[src/rtl/nebula_wb_pkg.sv]
// Shared types and defaults for the Nebula II Wishbone command master.
// Holds the FSM state encoding, default WB widths and the timeout default.
package nebula_wb_pkg;

  typedef enum logic [1:0] {
    ST_IDLE = 2'd0,
    ST_BUS  = 2'd1,
    ST_RESP = 2'd2
  } wbm_state_e;

  localparam int unsigned WB_ADR_W          = 32;
  localparam int unsigned WB_DAT_W          = 32;
  localparam int unsigned WB_SEL_W          = WB_DAT_W / 8;
  localparam int unsigned WB_TIMEOUT_CYCLES = 255;

  // Counter width able to hold 0 .. n-1.
  function automatic int unsigned ctr_w(input int unsigned n);
    return (n <= 2) ? 1 : $clog2(n);
  endfunction

endpackage

[src/rtl/wbm_timeout_ctr.sv]
// Bus-cycle watchdog: counts BUS cycles without ack, flags expiry.
// Ports: clk, rst (sync, high), clear, enable -> expire.
module wbm_timeout_ctr
  import nebula_wb_pkg::*;
#(
  parameter int unsigned TIMEOUT_CYCLES = WB_TIMEOUT_CYCLES
) (
  input  logic clk,
  input  logic rst,
  input  logic clear,
  input  logic enable,
  output logic expire
);

  localparam int unsigned CW = ctr_w(TIMEOUT_CYCLES);
  localparam logic [CW-1:0] LAST = CW'(TIMEOUT_CYCLES - 1);

  logic [CW-1:0] cnt;

  always_ff @(posedge clk) begin
    if (rst || clear) begin
      cnt <= '0;
    end else if (enable && !expire) begin
      cnt <= cnt + 1'b1;
    end
  end

  assign expire = (cnt == LAST);

endmodule

[src/rtl/wb_cmd_master.sv]
// Wishbone classic initiator: one cmd -> one WB cycle -> one response.
// Ports: wb_clk_i/wb_rst_i, cmd_* in, rsp_* out, wbm_* WB master side.
// Optional timeout abort under `NEBULA_WBM_TIMEOUT_EN.
module wb_cmd_master
  import nebula_wb_pkg::*;
#(
  parameter int unsigned ADR_W          = WB_ADR_W,
  parameter int unsigned DAT_W          = WB_DAT_W,
  parameter int unsigned SEL_W          = DAT_W / 8,
  parameter int unsigned TIMEOUT_CYCLES = WB_TIMEOUT_CYCLES
) (
  input  logic             wb_clk_i,
  input  logic             wb_rst_i,
  input  logic             cmd_valid,
  output logic             cmd_ready,
  input  logic             cmd_we,
  input  logic [ADR_W-1:0] cmd_adr,
  input  logic [DAT_W-1:0] cmd_dat,
  input  logic [SEL_W-1:0] cmd_sel,
  output logic             rsp_valid,
  input  logic             rsp_ready,
  output logic [DAT_W-1:0] rsp_dat,
  output logic             rsp_err,
  output logic             wbm_cyc_o,
  output logic             wbm_stb_o,
  output logic             wbm_we_o,
  output logic [SEL_W-1:0] wbm_sel_o,
  output logic [ADR_W-1:0] wbm_adr_o,
  output logic [DAT_W-1:0] wbm_dat_o,
  input  logic             wbm_ack_i,
  input  logic [DAT_W-1:0] wbm_dat_i
);

  if (TIMEOUT_CYCLES < 2) begin : g_bad_timeout
    $error("TIMEOUT_CYCLES must be at least 2");
  end

  wbm_state_e state_q, state_d;
  logic       accept;
  logic       ack_bus;
  logic       expire;

  assign accept  = (state_q == ST_IDLE) && cmd_valid;
  assign ack_bus = (state_q == ST_BUS) && wbm_ack_i;

`ifdef NEBULA_WBM_TIMEOUT_EN
  wbm_timeout_ctr #(
    .TIMEOUT_CYCLES(TIMEOUT_CYCLES)
  ) u_timeout (
    .clk    (wb_clk_i),
    .rst    (wb_rst_i),
    .clear  (accept),
    .enable ((state_q == ST_BUS) && !wbm_ack_i),
    .expire (expire)
  );

  // Ack beats a simultaneous expiry.
  always_ff @(posedge wb_clk_i) begin
    if (wb_rst_i) begin
      rsp_err <= 1'b0;
    end else if (ack_bus) begin
      rsp_err <= 1'b0;
    end else if ((state_q == ST_BUS) && expire) begin
      rsp_err <= 1'b1;
    end
  end
`else
  assign expire  = 1'b0;
  assign rsp_err = 1'b0;
`endif

  always_ff @(posedge wb_clk_i) begin
    if (wb_rst_i) begin
      state_q <= ST_IDLE;
    end else begin
      state_q <= state_d;
    end
  end

  always_comb begin
    state_d = state_q;
    unique case (state_q)
      ST_IDLE: if (cmd_valid) state_d = ST_BUS;
      ST_BUS:  if (wbm_ack_i || expire) state_d = ST_RESP;
      ST_RESP: if (rsp_ready) state_d = ST_IDLE;
      default: state_d = ST_IDLE;
    endcase
  end

  always_comb begin
    cmd_ready = 1'b0;
    wbm_cyc_o = 1'b0;
    wbm_stb_o = 1'b0;
    rsp_valid = 1'b0;
    unique case (state_q)
      ST_IDLE: cmd_ready = 1'b1;
      ST_BUS: begin
        wbm_cyc_o = 1'b1;
        wbm_stb_o = 1'b1;
      end
      ST_RESP: rsp_valid = 1'b1;
      default: ;
    endcase
  end

  // WB request fields only load at acceptance, so they stay
  // stable through BUS and keep their last value while idle.
  always_ff @(posedge wb_clk_i) begin
    if (wb_rst_i) begin
      wbm_we_o  <= 1'b0;
      wbm_sel_o <= '0;
      wbm_adr_o <= '0;
      wbm_dat_o <= '0;
      rsp_dat   <= '0;
    end else begin
      if (accept) begin
        wbm_we_o  <= cmd_we;
        wbm_sel_o <= cmd_sel;
        wbm_adr_o <= cmd_adr;
        wbm_dat_o <= cmd_dat;
      end
      if (ack_bus) begin
        rsp_dat <= wbm_we_o ? '0 : wbm_dat_i;
      end else if ((state_q == ST_BUS) && expire) begin
        rsp_dat <= '0;
      end
    end
  end

endmodule

[config.mk]
export PLATFORM = asap7
export DESIGN_NAME = wb_cmd_master
export DESIGN_NICKNAME = d
export VERILOG_FILES = /design/src/rtl/nebula_wb_pkg.sv /design/src/rtl/wbm_timeout_ctr.sv /design/src/rtl/wb_cmd_master.sv
export SDC_FILE = /design/constraint.sdc
export NUM_CORES = 1
export LEC_CHECK = 0
export BUFFER_PORTS_ARGS = -buffer_cell BUFx2_ASAP7_75t_R
export CAP_MARGIN = 20
export CORE_ASPECT_RATIO = 0.7
export CORE_MARGIN = 1
export CORE_UTILIZATION = 50
export CORNER = TC
export CTS_BUF_LIST = BUFx16f_ASAP7_75t_R
export CTS_CLUSTER_SIZE = 16
export DETAILED_ROUTE_END_ITERATION = 6
export PLACE_DENSITY = 0.91
export REMOVE_ABC_BUFFERS = 1
export SETUP_SLACK_MARGIN = 10.0
export SYNTH_ARGS = -nofsm -noshare
export SYNTH_HDL_FRONTEND = slang
export SYNTH_SLANG_ARGS = --single-unit
[constraint.sdc]
# times in ps, capacitances in fF
create_clock -name wb_clk_i -period 220 [get_ports wb_clk_i]
set_input_delay 44 -clock wb_clk_i [delete_from_list [all_inputs] [get_ports wb_clk_i]]
set_output_delay 44 -clock wb_clk_i [all_outputs]
set_load 2 [all_outputs]
=== Word level (Yosys, flattened, before mapping) ===
Cells that the tools add are included.

* Flip-flop bits (word level): 103
* Input port bits: 106
* Output and inout port bits: 106
* Word-level logic and storage cells: 24

* Equality and inequality tests: 5
* Muxes and demuxes: 9
* Reductions and logical operators: 4

{| class="wikitable"
|+ Operator list
! operator !! count
|-
| $mux W32 || 2
|-
| $mux W2 || 3
|-
| $ne A2 B2 Y1 const B || 3
|-
| $pmux W2 S3 || 1
|-
| $mux W1 || 3
|-
| $reduce_and A3 Y1 || 1
|-
| $eq A2 B1 Y1 const B || 1
|-
| $eq A2 B2 Y1 const B || 1
|-
| $logic_and A1 B1 Y1 || 2
|-
| $logic_not A2 Y1 || 1
|}

=== Longest topological paths before layout ===
Gate-level depths: netlist (run 1).

* Word-level depth: 3
* Depth in mapped cells: 6
* Mapped depth without buffers: 3

=== Worst setup path before layout (run 1) ===
No wires, ideal clock.

* Path type: reg-to-output
* Start point: reg state_q[0]
* End point: out wbm_stb_o
* Arrival: 167.1 ps
* Required time: 176.0 ps
* Slack: 8.9 ps
* Cell stages (with the launch flop): 6
* Path buffers: 3
* Cell sequence: DFFHQNx1 BUFx3 INVx2 BUFx2 AND2x2 BUFx2

* Word-level cells in the longest chain between the ends: 2

{| class="wikitable"
|+ Ends and longest elaborated chain
! what !! line !! RTL
|-
| from (decl) || wb_cmd_master.sv:38 || <nowiki>wbm_state_e state_q, state_d;</nowiki>
|-
| from (signal assigned) || wb_cmd_master.sv:76 || <nowiki>state_q <= state_d;</nowiki>
|-
| $eq A2 B1 Y1 || - ||
|-
| $mux W1 || - ||
|-
| to (decl) || wb_cmd_master.sv:25 || <nowiki>output logic wbm_stb_o,</nowiki>
|}

Every way passes these cells.

=== Worst setup path in the final report (run 1) ===
* Start point: reg state_q[1]
* End point: out rsp_valid

* Word-level cells in the longest chain between the ends: 2

{| class="wikitable"
|+ Ends and longest elaborated chain
! what !! line !! RTL
|-
| $eq A2 B2 Y1 || wb_cmd_master.sv:95 || <nowiki>unique case (state_q)</nowiki>
|-
| $mux W1 || wb_cmd_master.sv:95 ||
|-
| to (decl) || wb_cmd_master.sv:20 || <nowiki>output logic rsp_valid,</nowiki>
|}

Every way passes these cells.

==> out/summary.txt, run 1 <==
Outcome -> finished with violations
Violated checks -> setup timing
Final Skew -> 3.56 ps
R2r setup slk -> -8 ps
Global-route track usage on M3 -> 21.8%
Vias in the first global route -> 5515
Layout cell share with drive strength beyond 1 -> 56.1%
DRC -> 0
WP data required -> 176 ps
Port-buffer cells -> 210
Synth Instances -> 532
#FFs+latches synth -> 103
Hold WC Path Type -> in -> reg
Final #Nets -> 861
Die ar. -> 184 µm²
Async set-reset flop share out of synthesis -> 0%
Core Util, Final -> 72.6%
Die Height -> 11.7 µm
RSZ-0062 raised after global routing -> yes
Clock latency on the worst-skew pair -> 48 ps
Final Wtd Congestion -> 0.558
Register area share after synthesis -> 45.2%
Post-synthesis cell type count -> 20
Final worst setup slack -> -8.27 ps
Worst Hold Launch -> rsp_ready
Initial core utilization -> 51.3%
Fin crit share -> 104%
Placed cell count -> 781
Min cycle time layout -> 228 ps
M2 usage -> 24.7%
CP arrival -> 184 ps
Cells on worst reg2reg path -> 6
Fmax -> 4.38 GHz
Overall routing resource usage -> 11.3%
Pwr Density -> 16600 nW/µm²
Row cnt -> 35
Num ports -> 212
Max-slew headroom -> 73.0%
Busiest layer in global routing -> M2
Net Sw Frac -> 27.0%
R2r startpoint -> state_q[1]
Crit path launch type -> flip-flop
CP max FO -> 4
Routed WL -> 1800 µm
Num CTS Buffers -> 9
Root Driver -> BUFx16f
ANT nets after route -> 0
RR Endpoint -> rsp_dat[5]
Register share of total power -> 41.5%
Post-Syn Area -> 66.5 µm²
H-tree depth -> 3
ANT cells -> 0
1st-iter DRT viols -> 187
Avg WL per Cell -> 2.17 µm
Critical path class -> reg -> out
Clock Power Share -> 35.3%
TritonCTS clock tree -> built
Vias per inst -> 6.73
Hpwl dp -> 1120 µm
Max Cap Viol -> 0
Die W -> 15.8 µm
DR vias -> 5589
Ys Warns -> 1
Largest net degree at the start of global routing -> 37
Int Pwr -> 1.14 mW
Combinational power share -> 23.1%
M2 WL -> 613 µm
First-pass detailed-route iteration total -> 3
CTS Buffer Depth -> 2
Average size of a mapped cell -> 0.125 µm²
CTS Sinks -> 103
Switching pwr -> 423 µW
Worst min-delay path endpoint -> state_q[1]
Max-slew violations -> 0
FILL cells -> 587
Worst vdd ir -> 8.03 mV
Final hold vios -> 0
Hold-critical path depth -> 3
Global-route wire length before repair -> 2690 µm
Grt total ovfl -> 0
Fin cells -> 830
Setup-failing EPs final -> 76
M3 wire length -> 826 µm
Crit. End Element -> output pin
Core ar. -> 130 µm²
M4 WL -> 254 µm
M4 usage -> 5.31%
P&R area growth vs syn -> 41.6%
Predominant post-synthesis flop cell -> DFFHQNx1
P_leak -> 91.7 nW
Least-Margin Pin Slew -> 86.5 ps
Clock Pin Slew Worst Setup and Hold Paths -> 12 ps
[metal layers]
| layer | part of all wire (%) | up-vias |
|---|---|---|
| M4 | 14 | 126 |
| M7 | 0 | - |
| M3 | 46 | 471 |
| M5 | 5.7 | 2 |
| M1 | - | 2162 |
| M6 | 0.056 | 0 |
| M2 | 34 | 2828 |
[through the flow]
stage | worst slack [ps] | area (µm²) | power [mW] | TNS [ps] | hold slack (ps)
2_1_floorplan | -273 | 62.3 | 0.834 | -22092 | 38.7
6_report | -8.27 | 94.2 | 1.56 | -272 | 23.7
4_1_cts | -8.32 | 92.1 | 1.54 | -89.9 | 22.4
3_3_place_gp | 9.32 | 82.1 | 0.937 | 0 | 73.1
5_1_grt | -12.4 | 94.2 | 1.60 | -705 | 24.2
3_5_place_dp | 5.81 | 82.1 | 0.942 | 0 | 73.3
[sequential cells by signal, indices dropped and copies added (netlist names)]
register / cells
state_q: 2
wbm_adr_o: 32
wbm_sel_o: 4
wbm_dat_o: 32
wbm_we_o: 1
rsp_dat: 32
[worst max-delay path, stage by stage (launching register included)]
cell,delay (ps)
DFFHQNx1,65
BUFx3,29
INVx3,8
AND2x4,18
BUFx6f,15
[placed cells by master, fill, tap and decap left out, types with 15 or more instances in the layout]
cell type / count
INVx1: 102
NOR2x1: 31
AND5x1: 32
AO21x2: 15
NAND2x2: 25
BUFx2: 207
NAND2x1: 44
AO21x1: 16
AND2x2: 31
OA211x2: 69
DFFHQNx1: 103
BUFx6f: 21
[cells by family after synthesis]
group | Yosys count | synth area share, %
flip-flops | 103 | 45.2
other | 1 | 0.0658
buffers and inverters | 154 | 13.4
AND/OR/NAND/NOR | 170 | 24.1
AO/OA/AOI/OAI | 104 | 17.3
[synth_stat cells (2+ instances only)]
cell	n	area [µm²]
BUFx4f	3	0.350
OA211x2	69	8.05
BUFx2	36	2.62
INVx1	102	4.46
NAND2x1	69	6.04
AO21x1	16	1.40
AND5x1	32	3.73
INVx2	3	0.175
AOI21x1	2	0.233
AND2x2	34	2.97
OR3x1	3	0.262
DFFHQNx1	103	30.0
AO21x2	15	1.53
BUFx6f	7	1.02
NOR2x1	31	2.71
BUFx3	3	0.262
[how the worst max path moves through the flow]
| stage | cells past startpoint | end | start |
|---|---|---|---|
| 2_1_floorplan | 2 | wbm_adr_o[0] | state_q[1] |
| 3_3_place_gp | 3 | wbm_adr_o[14] | state_q[0] |
| 3_5_place_dp | 3 | wbm_dat_o[31] | state_q[0] |
| 4_1_cts | 4 | rsp_valid | state_q[1] |
| 5_1_grt | 4 | rsp_valid | state_q[1] |
| 6_report | 4 | rsp_valid | state_q[1] |
[power by group through the flow]
stage                     logic [mW]  registers, mW  clock network [mW]
after detailed placement       0.283          0.659                   0
after global routing           0.376          0.651               0.571
after global placement         0.279          0.658                   0
after floorplan                0.174          0.660                   0
after CTS                      0.342          0.648               0.554
final                          0.362          0.649               0.552
[layout make-up]
| type | count | area [µm²] | area share, % |
|---|---|---|---|
| inverter | 105 | 4.69 | 4.99 |
| clock inverter | 6 | 0.714 | 0.759 |
| tie | 1 | 0.0437 | 0.0465 |
| sequential | 103 | 30.0 | 31.9 |
| clock buffer | 10 | 3.21 | 3.41 |
| multi-input combinational | 274 | 29.2 | 31.0 |
| tap | 70 | 2.04 | 2.17 |
| timing repair buffer | 261 | 24.2 | 25.8 |
[repair_timing]
action	CTS	global route
endpoints found under the hold margin	0	0
gates cloned	13	7
endpoints found under the setup margin	69	106
pin swaps	23	5
resized for setup	56	27
setup buffers	11	2
hold buffers	0	0
Power figures use the tool's default switching activity.
==> inputs of run 2 (changes only) <==
ABC_AREA = 1   (was not set)
CORE_UTILIZATION = 52   (was 50)
==> out/summary.txt, run 2 <==
Outcome -> finished with violations (unchanged)
Violated checks -> setup timing (unchanged)
Least-Margin Pin Slew -> 147 ps (was 86.5 ps)
R2r startpoint -> state_q[0] (was state_q[1])
Cells on worst reg2reg path -> 7 (was 6)
Vias in the first global route -> 5524 (was 5515)
Final hold vios -> 0 (unchanged)
Ys Warns -> 1 (unchanged)
CTS Sinks -> 103 (unchanged)
Critical path class -> reg -> reg (was reg -> out)
Die Height -> 12.3 µm (was 11.7 µm)
Avg WL per Cell -> 1.88 µm (was 2.17 µm)
Slowest-stage cell, CP -> DFFHQNx2 (was DFFHQNx1)
Predominant post-synthesis flop cell -> DFFHQNx1 (unchanged)
M3 wire length -> 777 µm (was 826 µm)
Layout cell share with drive strength beyond 1 -> 51.3% (was 56.1%)
DRC -> 0 (unchanged)
Crit path launch type -> flip-flop (unchanged)
Fmax -> 4.37 GHz (was 4.38 GHz)
Worst vdd ir -> 6.88 mV (was 8.03 mV)
Register area share after synthesis -> 37.8% (was 45.2%)
#FFs+latches synth -> 103 (unchanged)
Setup TNS -> -176 ps (was -272 ps)
Synth area leaders -> DFFHQNx1 38%, OAI21x1 15%, AND2x2 11%, NOR2x2 7.5%, NAND3x1 6.5% (was DFFHQNx1 45%, OA211x2 12%, NAND2x1 9.1%, INVx1 6.7%, AND5x1 5.6%)
Die ar. -> 207 µm² (was 184 µm²)
Die W -> 16.8 µm (was 15.8 µm)
P_leak -> 100 nW (was 91.7 nW)
Routed WL -> 1710 µm (was 1800 µm)
Crit-path leading delay family -> buffers and inverters (was flip-flops)
Max-slew headroom -> 54.2% (was 73.0%)
WP data required -> 261 ps (was 176 ps)
Clock latency on the worst-skew pair -> 48 ps (about the same)
Largest net degree at the start of global routing -> 56 (was 37)
Synth Instances -> 600 (was 532)
Num ports -> 212 (unchanged)
Async set-reset flop share out of synthesis -> 0% (unchanged)
Max-slew violations -> 0 (unchanged)
Final Skew -> 3.55 ps (was 3.56 ps)
Hpwl dp -> 1250 µm (was 1120 µm)
H-tree depth -> 3 (unchanged)
Post-synthesis cell type count -> 23 (was 20)
CP max FO -> 8 (was 4)
Row cnt -> 38 (was 35)
Initial core utilization -> 52.6% (was 51.3%)
Root Driver -> BUFx16f (unchanged)
Most instantiated library cell after synthesis -> DFFHQNx1 (unchanged)
M4 WL -> 207 µm (was 254 µm)
CTS Buffer Depth -> 2 (unchanged)
Port-buffer cells -> 210 (unchanged)
Grt total ovfl -> 0 (unchanged)
Max Cap Viol -> 0 (unchanged)
Average size of a mapped cell -> 0.133 µm² (was 0.125 µm²)
Buffer and inverter count on the worst path -> 4 (was 3)
Final worst setup slack -> -8.67 ps (was -8.27 ps)
RSZ-0062 raised after global routing -> yes (unchanged)
CP Cell Sequence -> BUFx6f -> NAND3x2 -> BUFx6f -> BUFx12f -> BUFx12f -> AND2x2 -> NOR2x2 (was BUFx3 -> INVx3 -> AND2x4 -> BUFx6f)
Setup-failing EPs final -> 30 (was 76)
Setup WS pre-CTS -> 6.24 ps (was 5.81 ps)
Worst Hold Launch -> cmd_dat[17] (was rsp_ready)
First-pass detailed-route iteration total -> 2 (was 3)
Area share of the largest cell type after synthesis -> 37.8% (was 45.2%)
Most common library cells after synthesis -> 103 x DFFHQNx1, 102 x AND2x2, 102 x INVx1 (was 103 x DFFHQNx1, 102 x INVx1, 69 x NAND2x1, 69 x OA211x2, 36 x BUFx2)
R2r setup slk -> -9 ps (was -8 ps)
Hold WC Path Type -> in -> reg (unchanged)
CP arrival -> 270 ps (was 184 ps)
RR Endpoint -> wbm_adr_o[26] (was rsp_dat[5])
Hold-critical path depth -> 3 (unchanged)
Worst min-delay path endpoint -> wbm_dat_o[17] (was state_q[1])
Global-route wire length before repair -> 2550 µm (was 2690 µm)
Clock Pin Slew Worst Setup and Hold Paths -> 14 ps (was 12 ps)
Post-Syn Area -> 79.5 µm² (was 66.5 µm²)
Pwr Density -> 15900 nW/µm² (was 16600 nW/µm²)
DR vias -> 5714 (was 5589)
M2 WL -> 613 µm (unchanged)
Slowest stage delay, CP -> 71 ps (was 65 ps)
Fin crit share -> 104% (about the same)
Top Registers -> rsp_dat x32, wbm_adr_o x32, wbm_dat_o x32 (unchanged)
Core Util, Final -> 71.1% (was 72.6%)
Overall routing resource usage -> 9.38% (was 11.3%)
Commonest cells after routing, fill and taps aside -> 207 x BUFx2, 104 x INVx1, 102 x DFFHQNx1 (was 207 x BUFx2, 103 x DFFHQNx1, 102 x INVx1)
TritonCTS clock tree -> built (unchanged)
Final #Nets -> 935 (was 861)
ANT cells -> 0 (unchanged)
Crit. End Element -> flip-flop (was output pin)
1st-iter DRT viols -> 48 (was 187)
Final Wtd Congestion -> 0.568 (was 0.558)
Cell taking the most area after synthesis -> DFFHQNx1 (unchanged)
Core ar. -> 151 µm² (was 130 µm²)
Num CTS Buffers -> 9 (unchanged)
ANT nets after route -> 0 (unchanged)
Min cycle time layout -> 229 ps (was 228 ps)
Vias per inst -> 6.28 (was 6.73)
P&R area growth vs syn -> 35.2% (was 41.6%)
Fin Hold WS -> 18.1 ps (was 23.7 ps)
Most common cell after layout, fill and taps aside -> BUFx2 (unchanged)
-- run 2: changes by cell type after synthesis, moves of 15 or more --
| cell | change |
|---|---|
| AND5x1 | -32 |
| OA211x2 | -69 |
| NAND2x1 | -68 |
| NAND3x1 | +32 |
| AND2x2 | +68 |
| NOR2x2 | +41 |
| AOI21x1 | +31 |
| AO21x2 | -15 |
| BUFx2 | -24 |
| AO21x1 | -16 |
| OAI21x1 | +101 |
-- run 2: per-stage QoR --
stage               cell area [µm²]  instances  total power, mW
CTS                             102        892             1.66
global route                    107        910             1.76
global placement               94.9        870             1.03
finish                          107        910             1.71
detailed placement             94.9        870             1.04
floorplan                      73.9        555            0.917
-- run 2: cells by family (layout without fill, tap and decap cells) --
kind of cell	Yosys count	after routing	synth area share [%]
buffers and inverters	151	385	13.0
other	1	1	0.0550
and+or+nand+nor	210	210	29.4
DFF	103	103	37.8
AOI/OAI and AO/OA	135	135	19.8
-- run 2: worst max-delay path by stage --
| stage | end | slack [ps] | start | cells past startpoint |
|---|---|---|---|---|
| floorplan | wbm_adr_o[0] | -182 | state_q[1] | 3 |
| global placement | wbm_adr_o[22] | 12 | state_q[0] | 5 |
| detailed placement | wbm_adr_o[10] | 6 | state_q[0] | 5 |
| CTS | wbm_stb_o | -6 | state_q[1] | 4 |
| global route | wbm_adr_o[24] | -15 | state_q[0] | 7 |
| finish | wbm_adr_o[26] | -9 | state_q[0] | 7 |
-- run 2: repair_timing --
item	in CTS	in global routing
hold buffers	0	0
pin swaps	21	60
setup buffers	6	4
gates resized for setup	41	60
endpoints found under the setup margin	29	99
cloned	0	14
-- run 2: power breakdown --
group | internal (mW) | switching, mW | total, mW | leakage (nW)
sequential | 0.612 | 0.0238 | 0.636 | 23.2
combinational | 0.246 | 0.231 | 0.477 | 70.5
clock | 0.379 | 0.221 | 0.600 | 6.37
-- run 2: worst register-to-register path: stages, from the launching register on --
cell and delay, ps:
DFFHQNx2 71, BUFx6f 27, NAND3x2 15, BUFx6f 25, BUFx12f 24, BUFx12f 27
AND2x2 24, NOR2x2 11
-- run 2: layout make-up --
| cell class | count | area, µm² |
|---|---|---|
| repair buffers | 263 | 25.4 |
| well taps | 76 | 2.22 |
| tie cells | 1 | 0.0437 |
| flip-flops and latches | 103 | 30.0 |
| inverters | 106 | 4.72 |
| fillers | 692 | 43.8 |
| clock inverters | 4 | 0.248 |
| clock buffers | 12 | 3.85 |
| multi-input cells | 345 | 41.0 |
-- run 2: layer usage --
| layer | share of wire (%) | track usage (%) | up-vias |
|---|---|---|---|
| M1 | - | - | 2276 |
| M2 | 36 | 20.3 | 2938 |
| M3 | 45 | 17.6 | 356 |
| M4 | 12 | 4.55 | 144 |
| M5 | 6.5 | 3.71 | 0 |
| M6 | 0 | 0 | 0 |
| M7 | 0 | 0 | - |
==> inputs of run 3 (changes only) <==
CORE_UTILIZATION = 50   (was 52)
PLACE_DENSITY = 0.89   (was 0.91)
==> out/summary.txt, run 3 (same netlist as run 2, synthesis figures left out) <==
CP Cell Sequence -> NOR2x2 -> BUFx3 (was BUFx6f -> NAND3x2 -> BUFx6f -> BUFx12f -> BUFx12f -> AND2x2 -> NOR2x2)
ANT cells -> 0 (unchanged)
Setup WS pre-CTS -> -0.238 ps (was 6.24 ps)
Clock Power Share -> 33.7% (was 35.0%)
Slowest stage delay, CP -> 74 ps (was 71 ps)
Fin Hold WS -> 16.1 ps (was 18.1 ps)
Outcome -> finished with violations (unchanged)
Overall routing resource usage -> 9.81% (was 9.38%)
Root Driver -> BUFx16f (unchanged)
CTS Sinks -> 103 (unchanged)
DRC -> 0 (unchanged)
Core ar. -> 154 µm² (was 151 µm²)
Fin crit share -> 101% (was 104%)
Hold WC Path Type -> in -> reg (unchanged)
Slowest-stage cell, CP -> DFFHQNx2 (unchanged)
Final hold vios -> 0 (unchanged)
Die ar. -> 214 µm² (was 207 µm²)
Area of the multi-input gates -> 42.0 µm² (was 41.0 µm²)
M4 WL -> 228 µm (was 207 µm)
Switching pwr -> 476 µW (about the same)
Vias per inst -> 6.20 (was 6.28)
Final worst setup slack -> -3.03 ps (was -8.67 ps)
Cts hold-fix bufs -> 0 (unchanged)
P&R area growth vs syn -> 35.8% (was 35.2%)
Die Height -> 12.6 µm (was 12.3 µm)
Port-buffer cells -> 210 (unchanged)
CTS Buffer Depth -> 2 (unchanged)
Combinational power share -> 28.4% (was 27.8%)
1st-iter DRT viols -> 76 (was 48)
Final #Nets -> 935 (unchanged)
Initial core utilization -> 51.6% (was 52.6%)
Register share of total power -> 37.9% (was 37.1%)
Num CTS Buffers -> 9 (unchanged)
Design Area, Final -> 108 µm² (was 107 µm²)
Dpl cell area -> 95.3 µm² (was 94.9 µm²)
Max Cap Viol -> 0 (unchanged)
Num ports -> 212 (unchanged)
Core Util, Final -> 70.1% (was 71.1%)
Crit path launch type -> flip-flop (unchanged)
Die W -> 17.1 µm (was 16.8 µm)
Violated checks -> setup timing (unchanged)
M3 wire length -> 767 µm (was 777 µm)
Max-slew violations -> 0 (unchanged)
Vias in the first global route -> 5687 (was 5524)
Worst Hold Launch -> cmd_dat[11] (was cmd_dat[17])
FILL cells -> 742 (was 692)
Most common cell after layout, fill and taps aside -> BUFx2 (unchanged)
Crit. End Element -> output pin (was flip-flop)
Total power -> 1.69 mW (was 1.71 mW)
Avg WL per Cell -> 1.89 µm (was 1.88 µm)
Fin cells -> 910 (unchanged)
Placed cell count -> 867 (was 870)
Layout cell share with drive strength beyond 1 -> 51.6% (was 51.3%)
P_leak -> 101 nW (was 100 nW)
Register area -> 30.0 µm² (unchanged)
CP arrival -> 179 ps (was 270 ps)
Least-Margin Pin Slew -> 150 ps (was 147 ps)
CP max FO -> 4 (was 8)
Largest net degree at the start of global routing -> 35 (was 56)
Final Wtd Congestion -> 0.556 (was 0.568)
M2 WL -> 610 µm (was 613 µm)
Min cycle time layout -> 223 ps (was 229 ps)
Setup TNS -> -4.59 ps (was -176 ps)
Global-route wire length before repair -> 2730 µm (was 2550 µm)
Net Sw Frac -> 28.2% (was 27.8%)
Final Skew -> 3.67 ps (was 3.55 ps)
Max Used Layer -> M5 (unchanged)
RSZ-0062 raised after global routing -> yes (unchanged)
Commonest cells after routing, fill and taps aside -> 207 x BUFx2, 102 x INVx1, 102 x DFFHQNx1 (was 207 x BUFx2, 104 x INVx1, 102 x DFFHQNx1)
DR vias -> 5641 (was 5714)
Clock Pin Slew Worst Setup and Hold Paths -> 14 ps (about the same)
ANT nets after route -> 0 (unchanged)
Max-slew headroom -> 53.2% (was 54.2%)
Top Registers -> rsp_dat x32, wbm_adr_o x32, wbm_dat_o x32 (unchanged)
TritonCTS clock tree -> built (unchanged)
Worst vdd ir -> 6.97 mV (was 6.88 mV)
Critical path class -> reg -> out (was reg -> reg)
Clock latency on the worst-skew pair -> 47 ps (was 48 ps)
Row cnt -> 38 (unchanged)
WP data required -> 176 ps (was 261 ps)
Source of the critical timing path -> state_q[0] (unchanged)
Pwr Density -> 15600 nW/µm² (was 15900 nW/µm²)
Routed WL -> 1720 µm (was 1710 µm)
Hpwl dp -> 1240 µm (was 1250 µm)
Fmax -> 4.48 GHz (was 4.37 GHz)
H-tree depth -> 3 (unchanged)
Grt total ovfl -> 0 (unchanged)
Setup-failing EPs final -> 4 (was 30)
R2r startpoint -> state_q[1] (was state_q[0])
Int Pwr -> 1.21 mW (was 1.24 mW)
First-pass detailed-route iteration total -> 3 (was 2)
## run 3: final timing paths
check | end | slack [ps] | cells past startpoint
min reg2reg | rsp_dat[17] | 63 | 3
max | wbm_stb_o | -3 | 2
max reg2reg | wbm_sel_o[1] | -0.3 | 8
min | wbm_dat_o[11] | 16 | 3
## run 3: cell type report
class | count | share of cell area, %
clock inverter | 5 | 0.297
timing repair buffer | 263 | 23.2
tap | 76 | 2.05
clock buffer | 11 | 3.27
multi-input combinational | 345 | 38.9
inverter | 106 | 4.41
tie | 1 | 0.0405
sequential | 103 | 27.8
## run 3: metal layers
layer / GRT usage, % / vias to the layer above
M1: - / 2276
M2: 21.4 / 2842
M3: 17.8 / 374
M4: 5.10 / 149
M5: 4.26 / 0
M6: 0 / 0
M7: 0 / -
## run 3: timing repair
| action | 4_1_cts | 5_1_grt |
|---|---|---|
| resized for setup | 70 | 32 |
| pin swaps | 24 | 50 |
| setup buffers | 12 | 3 |
| gates cloned | 9 | 3 |
| setup endpoints to repair | 72 | 106 |
## run 3: worst max-delay path, delay by kind of cell (launching register included)
family / cells / cell delay (ps)
flops: 1 / 74
simple gates: 1 / 28
buf+inv: 1 / 27
## run 3: power by group through the flow
stage	Clock (mW)	Combinational (mW)	Sequential (mW)
CTS	0.574	0.457	0.637
global placement	0	0.388	0.647
floorplan	0	0.270	0.648
finish	0.569	0.480	0.639
global route	0.593	0.499	0.640
detailed placement	0	0.393	0.647
